<file path="config.mk">
export PLATFORM = ihp-sg13g2
export DESIGN_NAME = fifo_ram_ctrl
export DESIGN_NICKNAME = d
export VERILOG_FILES = /design/src/rtl/fifo_ram_ctrl.sv
export SDC_FILE = /design/constraint.sdc
export NUM_CORES = 1
export LEC_CHECK = 0
export ABC_AREA = 1
export BUFFER_PORTS_ARGS = -buffer_cell sg13g2_buf_2
export CORE_ASPECT_RATIO = 0.9
export CORE_UTILIZATION = 35
export CTS_CLUSTER_DIAMETER = 200
export CTS_CLUSTER_SIZE = 6
export DETAILED_ROUTE_END_ITERATION = 8
export GPL_TIMING_DRIVEN = 0
export MAX_ROUTING_LAYER = Metal4
export SLEW_MARGIN = 20
export SYNTH_ARGS = -nofsm -noshare
export SYNTH_HDL_FRONTEND = slang
export SYNTH_SLANG_ARGS = --single-unit
</file>
<file path="constraint.sdc">
create_clock -name clk -period 1.65 [get_ports clk]
set_input_delay 0.33 -clock clk [delete_from_list [all_inputs] [get_ports clk]]
set_output_delay 0.33 -clock clk [all_outputs]
set_load 0.02 [all_outputs]
</file>
<file path="src/rtl/fifo_ram_ctrl.sv">
// Synchronous FIFO controller driving the write and read ports of a dual-port RAM.
// Owns the pointers, occupancy count, status flags, sticky error flags and the registered pop data.
module fifo_ram_ctrl #(
    parameter int DATA_WIDTH = 8,
    parameter int ADDR_WIDTH = 8,
    parameter int AF_LEVEL   = (1 << ADDR_WIDTH) - 2,
    parameter int AE_LEVEL   = 2
) (
    input  logic                  clk,
    input  logic                  rst,
    input  logic                  flush,
    input  logic                  push,
    input  logic [DATA_WIDTH-1:0] push_data,
    input  logic                  pop,
    output logic [DATA_WIDTH-1:0] pop_data,
    output logic                  pop_valid,
    output logic                  full,
    output logic                  empty,
    output logic                  almost_full,
    output logic                  almost_empty,
    output logic [ADDR_WIDTH:0]   count,
    output logic                  overflow,
    output logic                  underflow,
    input  logic                  clear_err,
    output logic [ADDR_WIDTH-1:0] ram_address_0,
    output logic                  ram_chip_enable_0,
    output logic                  ram_write_read_0,
    output logic [DATA_WIDTH-1:0] ram_data_0,
    output logic [ADDR_WIDTH-1:0] ram_address_1,
    output logic                  ram_chip_enable_1,
    output logic                  ram_write_read_1,
    input  logic [DATA_WIDTH-1:0] ram_data_1,
    output logic                  ram_full,
    output logic [1:0]            state_dbg
);

    // Handshake: push and pop are requests sampled on the rising edge. A request is
    // accepted only when the start-of-cycle flags allow it (push needs !full, pop needs
    // !empty) and flush is low; rejected requests leave no trace except the sticky
    // overflow/underflow flag. An accepted pop returns data with pop_valid one cycle later.

    localparam logic [ADDR_WIDTH:0] DEPTH_CNT = {1'b1, {ADDR_WIDTH{1'b0}}};
    localparam logic [ADDR_WIDTH:0] LAST_CNT  = DEPTH_CNT - 1'b1;
    localparam logic [ADDR_WIDTH:0] ONE_CNT   = {{ADDR_WIDTH{1'b0}}, 1'b1};
    localparam logic [ADDR_WIDTH:0] AF_CNT    = AF_LEVEL[ADDR_WIDTH:0];
    localparam logic [ADDR_WIDTH:0] AE_CNT    = AE_LEVEL[ADDR_WIDTH:0];

    typedef enum logic [1:0] {
        ST_EMPTY  = 2'd0,
        ST_ACTIVE = 2'd1,
        ST_FULL   = 2'd2
    } state_t;

    state_t                state, state_nxt;
    logic [ADDR_WIDTH:0]   wptr, wptr_nxt;
    logic [ADDR_WIDTH:0]   rptr, rptr_nxt;
    logic [ADDR_WIDTH:0]   count_nxt;
    logic                  push_acc;
    logic                  pop_acc;
    logic                  ovf_set;
    logic                  udf_set;

    assign full      = (state == ST_FULL);
    assign empty     = (state == ST_EMPTY);
    assign ram_full  = full;
    assign state_dbg = state;

    // rst gating keeps the RAM enables low while reset is held, not just after an edge.
    assign push_acc = push & ~full  & ~flush & ~rst;
    assign pop_acc  = pop  & ~empty & ~flush & ~rst;
    assign ovf_set  = push & full  & ~flush;
    assign udf_set  = pop  & empty & ~flush;

    assign ram_chip_enable_0 = push_acc;
    assign ram_address_0     = wptr[ADDR_WIDTH-1:0];
    assign ram_data_0        = push_data;
    assign ram_write_read_0  = 1'b1;
    assign ram_chip_enable_1 = pop_acc;
    assign ram_address_1     = rptr[ADDR_WIDTH-1:0];
    assign ram_write_read_1  = 1'b0;

    always_comb begin
        wptr_nxt  = wptr;
        rptr_nxt  = rptr;
        count_nxt = count;
        state_nxt = state;
        if (flush) begin
            wptr_nxt  = '0;
            rptr_nxt  = '0;
            count_nxt = '0;
            state_nxt = ST_EMPTY;
        end else begin
            if (push_acc) wptr_nxt = wptr + 1'b1;
            if (pop_acc)  rptr_nxt = rptr + 1'b1;
            case ({push_acc, pop_acc})
                2'b10:   count_nxt = count + 1'b1;
                2'b01:   count_nxt = count - 1'b1;
                default: count_nxt = count;
            endcase
            case (state)
                ST_EMPTY: begin
                    if (push_acc && !pop_acc) state_nxt = ST_ACTIVE;
                end
                ST_ACTIVE: begin
                    if (pop_acc && !push_acc && count == ONE_CNT)
                        state_nxt = ST_EMPTY;
                    else if (push_acc && !pop_acc && count == LAST_CNT)
                        state_nxt = ST_FULL;
                end
                ST_FULL: begin
                    if (pop_acc) state_nxt = ST_ACTIVE;
                end
                default: state_nxt = ST_EMPTY;
            endcase
        end
    end

    always_ff @(posedge clk or posedge rst) begin
        if (rst) begin
            state        <= ST_EMPTY;
            wptr         <= '0;
            rptr         <= '0;
            count        <= '0;
            almost_full  <= 1'b0;
            almost_empty <= 1'b1;
            pop_valid    <= 1'b0;
            pop_data     <= '0;
            overflow     <= 1'b0;
            underflow    <= 1'b0;
        end else begin
            state        <= state_nxt;
            wptr         <= wptr_nxt;
            rptr         <= rptr_nxt;
            count        <= count_nxt;
            // Flags follow the next count so they line up with count itself.
            almost_full  <= (count_nxt >= AF_CNT);
            almost_empty <= (count_nxt <= AE_CNT);
            pop_valid    <= pop_acc;
            if (pop_acc) pop_data <= ram_data_1;
            overflow     <= ovf_set | (overflow  & ~clear_err);
            underflow    <= udf_set | (underflow & ~clear_err);
        end
    end

endmodule

</file>
==> impl_metrics.yaml, run 1 <==
run_status:
  status: "completed"
clocking:
  htree_levels: 3
  clkLatencyLatePin_ns: 0.23
  clock-sinks: 40
  cts-root-buf: "buf_4"
  clock_path_buffers: 2
  cts_tree: "done"
  cts-buffers-inserted: 9
  path_clk_slew_ns: 0.05
critical_path:
  cp-end-kind: "register"
  crit_required_ns: 1.76
  start_kind: "register"
  cp_data_arrival_time_ns: 1.56
  reg2reg_depth: 14
  cp-startpoint: "state_dbg[1]$_DFFE_PP0P_"
  ff2ff_setup_slack_ns: 0.20
  r2r_end: "almost_full$_DFF_PP0_"
  setup.worst_path.class: "reg -> reg"
  cp_max_fo: 8
  r2r_start: "state_dbg[1]$_DFFE_PP0P_"
grt:
  grt_pass1_wl_mm: 12.6
  antenna_found_initial: 0
  grt_util_all_layers: 0.0815
  grt-ovfl-total: 0
  grt_max_degree: 9
  grt_pass1_vias: 2054
cells_and_area:
  drive_gt1_frac: 0.264
  syn2layout_area_growth_pct: 21.8
  final_nets: 384
  final_common_cell: "buf_2"
  utilization: 0.436
  nFillCells: 707
  final_cell_mix: "buf_2 (65), nand2_1 (55), dfrbpq_1 (40), nor2_1 (33), inv_1 (32)"
  antenna_cells: 0
route:
  vias_per_cell: 5.31
  postRouteAntennaNets: 0
  wl_mm: 8.21
  drt_first_pass_iters: 4
  vias: 1912
  drc: 0
  wl_per_cell_um: 22.8
  drt_iter0_markers: 104
floorplan:
  start_util: 0.358
  io_pins: 77
  coreArea_um2: 10900
  rows: 26
  die_x_um: 146
  tap-cell-count: 0
  die_area_um2: 19800
  die_y_um: 135
place:
  place_ws_ns: -0.139
  port_buffers: 65
  gp_congestion: 0.596
  dp_hpwl_mm: 6.57
job:
  drv_cap: 0
timing:
  drv_slew: 0
  finalHoldViolations: 0
  drv_fanout: 0
  tightestPinTransition_ns: 0.250
  finalWorstSetupSlack_ns: 0.202
  clock.fmax_mhz: 690
  setup_violations: 0
  rsz0062_at_grt: "no"
  finalClockSkew_ns: 0.00669
  fin_crit_sh: 0.878
  finalCriticalPeriod_ns: 1.45
  relSlewSlack: 0.900
yosys:
  synth_warnings: 1
  synthFlopType: "dfrbpq_1"
  syn_avg_cell_area_um2: 14.4
  synth-seq-cells: 40
  synth_area_um2: 3900
  seq_area_frac_synth: 0.502
  ys_types: 26
  syn_inst: 271
  synth.net_count: 293
hold_path:
  whs_path_depth: 2
  hold_class: "in -> reg"
  hp-start: "flush"
  hold_end: "wptr[6]$_DFFE_PP0P_"
power:
  p_per_area_nw_per_um2: 555
  pwr-share-clk: 0.157
  switching_share: 0.242
  p_int_mw: 2.00
  ir_worst_vdd_v: 0.00730
  switching_power_mw: 0.637
  p_leak_nw: 401
  sequentialPowerShare: 0.607
  p_comb_frac: 0.236
==> sequential cells by signal, indices dropped and copies added, names as in the netlist <==
signal        cells
pop_data          8
underflow         1
count             9
wptr              8
overflow          1
state_dbg         2
almost_empty      1
rptr              8
pop_valid         1
almost_full       1
==> layout make-up <==
type                       instances  area [µm²]  share of cell area
multi-input combinational        181        1620               0.341
tie                                2        14.5             0.00306
buffer                            15         132              0.0279
timing repair buffer              80         713               0.150
clock buffer                       9         131              0.0275
inverter                          33         181              0.0382
sequential                        40        1960               0.413
==> repair_timing <==
item,4_1_cts,5_1_grt
endpoints found under the hold margin,0,0
pin swaps,0,1
gates cloned,0,0
setup buffers,0,4
hold buffers,0,0
setup endpoints to repair,2,2
resized for setup,1,2
==> worst max-delay path: stages (launching register included) <==
cell and delay [ns]:
dfrbpq_1 0.22, nor2_2 0.08, nor2b_2 0.08, nand2_2 0.07, buf_4 0.09, buf_4 0.11, nor2b_2 0.15, nand2b_2 0.09
nand3_1 0.06, nand2_1 0.06, nor2b_2 0.06, nand2_1 0.06, nor2_1 0.10, nand2_1 0.06, nand2_1 0.03
==> synth_stat cells (2+ instances only) <==
| master | number | area (µm²) |
|---|---|---|
| nor2b_2 | 4 | 50.8 |
| nand3_1 | 22 | 200 |
| nor3_1 | 15 | 136 |
| nor2b_1 | 6 | 54.4 |
| dfrbpq_1 | 40 | 1960 |
| buf_1 | 13 | 94.3 |
| nand4_1 | 2 | 21.8 |
| a21oi_1 | 10 | 90.7 |
| inv_1 | 32 | 174 |
| nand2_2 | 5 | 54.4 |
| mux2_1 | 8 | 145 |
| nand2_1 | 55 | 399 |
| o21ai_1 | 10 | 90.7 |
| nor2_2 | 4 | 43.5 |
| and2_1 | 2 | 18.1 |
| nor2_1 | 33 | 240 |
==> routing by layer <==
| metal | vias to the layer above | GRT usage | routed length (µm) |
|---|---|---|---|
| Metal3 | 18 | 0.101 | 4110 |
| Metal5 | - | - | 0 |
| Metal2 | 836 | 0.137 | 4020 |
| Metal4 | 0 | 0 | 82 |
| Metal1 | 1058 | - | - |
==> per-stage QoR <==
step | cell area (µm²) | TNS [ns] | instances | power, mW | hold WS (ns)
3_5_place_dp | 4570 | -0.255 | 347 | 2.23 | 0.285
3_3_place_gp | 4490 | 0 | 336 | 2.22 | 0.276
4_1_cts | 4700 | 0 | 356 | 2.65 | 0.224
6_report | 4750 | 0 | 360 | 2.64 | 0.235
2_1_floorplan | 3900 | 0 | 271 | 1.99 | 0.328
5_1_grt | 4750 | 0 | 360 | 2.76 | 0.226
==> worst max path at each step <==
| stage | endpoint | slack (ns) |
|---|---|---|
| 2_1_floorplan | almost_empty$_DFF_PP1_ | 0.27 |
| 3_3_place_gp | count[4]$_DFF_PP0_ | 0.03 |
| 3_5_place_dp | almost_empty$_DFF_PP1_ | -0.14 |
| 4_1_cts | almost_empty$_DFF_PP1_ | 0.08 |
| 5_1_grt | almost_full$_DFF_PP0_ | 0.001 |
| 6_report | almost_full$_DFF_PP0_ | 0.20 |
==> power groups by stage <==
stage,clock [mW],combinational [mW],sequential [mW]
final,0.414,0.621,1.60
after global routing,0.470,0.676,1.61
after CTS,0.430,0.616,1.60
after detailed placement,0,0.612,1.62
after global placement,0,0.603,1.62
after floorplan,0,0.288,1.70
==> cells by family (layout without fill, tap and decap cells) <==
| logic type | Yosys count | in the layout | synth area share |
|---|---|---|---|
| AO/OA/AOI/OAI | 21 | 21 | 0.0502 |
| XOR/XNOR | 1 | 1 | 0.00372 |
| buffers and inverters | 48 | 137 | 0.0805 |
| flip-flops | 40 | 40 | 0.502 |
| multiplexers | 8 | 8 | 0.0372 |
| other | 2 | 2 | 0.00372 |
| AND/OR/NAND/NOR | 151 | 151 | 0.322 |
Power figures use the tool's default switching activity.
==> run 2: changes to the inputs <==
--- a/config.mk
+++ b/config.mk
@@ -14,6 +14,7 @@
 export DETAILED_ROUTE_END_ITERATION = 8
 export GPL_TIMING_DRIVEN = 0
 export MAX_ROUTING_LAYER = Metal4
+export RECOVER_POWER = 25
 export SLEW_MARGIN = 20
 export SYNTH_ARGS = -nofsm -noshare
 export SYNTH_HDL_FRONTEND = slang
==> run 2 against run 1 <==
Core utilization is 0.13 points lower. First-iteration DRC count stayed put. Combinational power hardly changed. Count of clock-buffer cells in the layout stayed put. Clock power hardly changed. Clock skew hardly changed. Cell count stayed put. Via count is 0.16% lower. Hold slack hardly changed. Sequential power hardly changed. Power hardly changed. Critical path type unchanged. Largest cell class unchanged. Largest power group unchanged.
==> impl_metrics.yaml, run 2 (synthesis results as in run 1) <==
run_status:
  status: "completed"
clocking:
  path_clk_slew_ns: 0.05
  cts_tree: "done"
  cts-buffers-inserted: 9
  clock-sinks: 40
  cts-root-buf: "buf_4"
  clkLatencyLatePin_ns: 0.23
  clock_path_buffers: 2
  htree_levels: 3
  hold_buffers: 0
critical_path:
  setup.worst_path.class: "reg -> reg"
  slowest_delay_ns: 0.22
  cp_max_fo: 8
  critical_path_buf_inv_count: 2
  path_cells: "nor2_2 -> nor2b_2 -> nand2_2 -> buf_4 -> buf_4 -> nor2b_2 -> nand2b_2 -> nand3_1 -> nand2_1 -> nor2b_2 -> nand2_1 -> nor2_1 -> nand2_1 -> nand2_1"
  ff2ff_setup_slack_ns: 0.20
  crit_family: "simple AND/OR/NAND/NOR gates"
  r2r_end: "almost_full$_DFF_PP0_"
  r2r_start: "state_dbg[1]$_DFFE_PP0P_"
  crit_path_frequent_cell: "nand2_1"
  cp_data_arrival_time_ns: 1.56
  cp-end-kind: "register"
  crit_required_ns: 1.76
  cpMaxStageDelayCell: "dfrbpq_1"
  reg2reg_depth: 14
  start_kind: "register"
grt:
  grt_pass1_wl_mm: 12.6
  antenna_found_initial: 0
  grt_pass1_vias: 2054
  grt-ovfl-total: 0
  grt_util_all_layers: 0.0815
  grt_max_degree: 9
floorplan:
  start_util: 0.358
  rows: 26
  io_pins: 77
  die_y_um: 135
  coreArea_um2: 10900
  die_x_um: 146
  die_area_um2: 19800
  tap-cell-count: 0
cells_and_area:
  final_nets: 384
  syn2layout_area_growth_pct: 21.4
  drive_gt1_frac: 0.242
  final_cell_mix: "buf_2 (57), nand2_1 (55), dfrbpq_1 (40), buf_1 (34), nor2_1 (33)"
  antenna_cells: 0
  final_cells: 360
  largest_register_ffs: 9
  final_common_cell: "buf_2"
  regMostFlops: "count"
hold_path:
  hold_end: "wptr[6]$_DFFE_PP0P_"
  hold_class: "in -> reg"
  whs_path_depth: 2
  hp-start: "flush"
timing:
  rsz0062_at_grt: "no"
  setup_tns_ns: 0
  clock.fmax_mhz: 690
  relSlewSlack: 0.900
  setup_violations: 0
  drv_fanout: 0
  finalHoldViolations: 0
  finalWorstSetupSlack_ns: 0.202
  finalClockSkew_ns: 0.00669
  fin_crit_sh: 0.878
  drv_slew: 0
  hold_ws_ns: 0.235
  tightestPinTransition_ns: 0.250
  finalCriticalPeriod_ns: 1.45
power:
  pwr-share-clk: 0.157
  p_int_mw: 2.00
  sequentialPowerShare: 0.608
  p_leak_nw: 400
  p_comb_frac: 0.235
  ir_worst_vdd_v: 0.00730
  switching_power_mw: 0.637
  switching_share: 0.242
  p_per_area_nw_per_um2: 556
place:
  dp_hpwl_mm: 6.57
  port_buffers: 65
  dp_cells: 347
  place_ws_ns: -0.139
  gp_congestion: 0.596
job:
  drv_cap: 0
route:
  wl_mm: 8.21
  drt_iter0_markers: 104
  drc: 0
  wl_per_cell_um: 22.8
  vias_per_cell: 5.30
  postRouteAntennaNets: 0
  vias: 1909
  drt_first_pass_iters: 4
-- run 2: changes by cell type in the layout (fill, tap and decap cells not counted) --
cell,delta
buf_1,+8
buf_2,-8
-- run 2: layout make-up --
cell class	count	area [µm²]
sequential	40	1960
inverter	33	181
tie	2	14.5
clock buffer	9	131
multi-input combinational	181	1620
timing repair buffer	80	699
buffer	15	132
fill	711	6160
-- run 2: repair_timing --
item	in CTS	in global routing
endpoints found under the setup margin	2	2
pin swaps	0	1
resized for setup	1	2
gates cloned	0	0
setup buffers	0	4
-- run 2: power groups by stage --
stage	combinational, mW	sequential [mW]	clock [mW]
floorplan	0.288	1.70	0
global placement	0.603	1.62	0
detailed placement	0.612	1.62	0
CTS	0.616	1.60	0.430
global route	0.674	1.61	0.470
finish	0.619	1.60	0.414
-- run 2: worst reg2reg max path: cells and delay by family, from the launching register on --
family                 cells  stage delay (ns)
AND/OR/NAND/NOR           12             0.90
buffers and inverters      2             0.20
flip-flops                 1             0.22
-- run 2: worst max-delay path by stage --
stage | startpoint | endpoint | depth (start not counted)
2_1_floorplan | flush | almost_empty$_DFF_PP1_ | 12
3_3_place_gp | rst | count[4]$_DFF_PP0_ | 2
3_5_place_dp | pop | almost_empty$_DFF_PP1_ | 11
4_1_cts | state_dbg[1]$_DFFE_PP0P_ | almost_empty$_DFF_PP1_ | 11
5_1_grt | state_dbg[1]$_DFFE_PP0P_ | almost_full$_DFF_PP0_ | 14
6_report | state_dbg[1]$_DFFE_PP0P_ | almost_full$_DFF_PP0_ | 14
-- run 2: metal layers --
metal | GRT usage | wire length [µm]
Metal2 | 0.137 | 4010
Metal3 | 0.101 | 4110
Metal4 | 0 | 82
Metal5 | - | 0
-- run 2: through the flow --
stage          cell area [µm²]  power (mW)   util
2_1_floorplan             3900        1.99      -
3_3_place_gp              4490        2.22  0.412
3_5_place_dp              4570        2.23  0.419
4_1_cts                   4700        2.65  0.432
5_1_grt                   4740        2.76  0.435
6_report                  4740        2.63  0.435
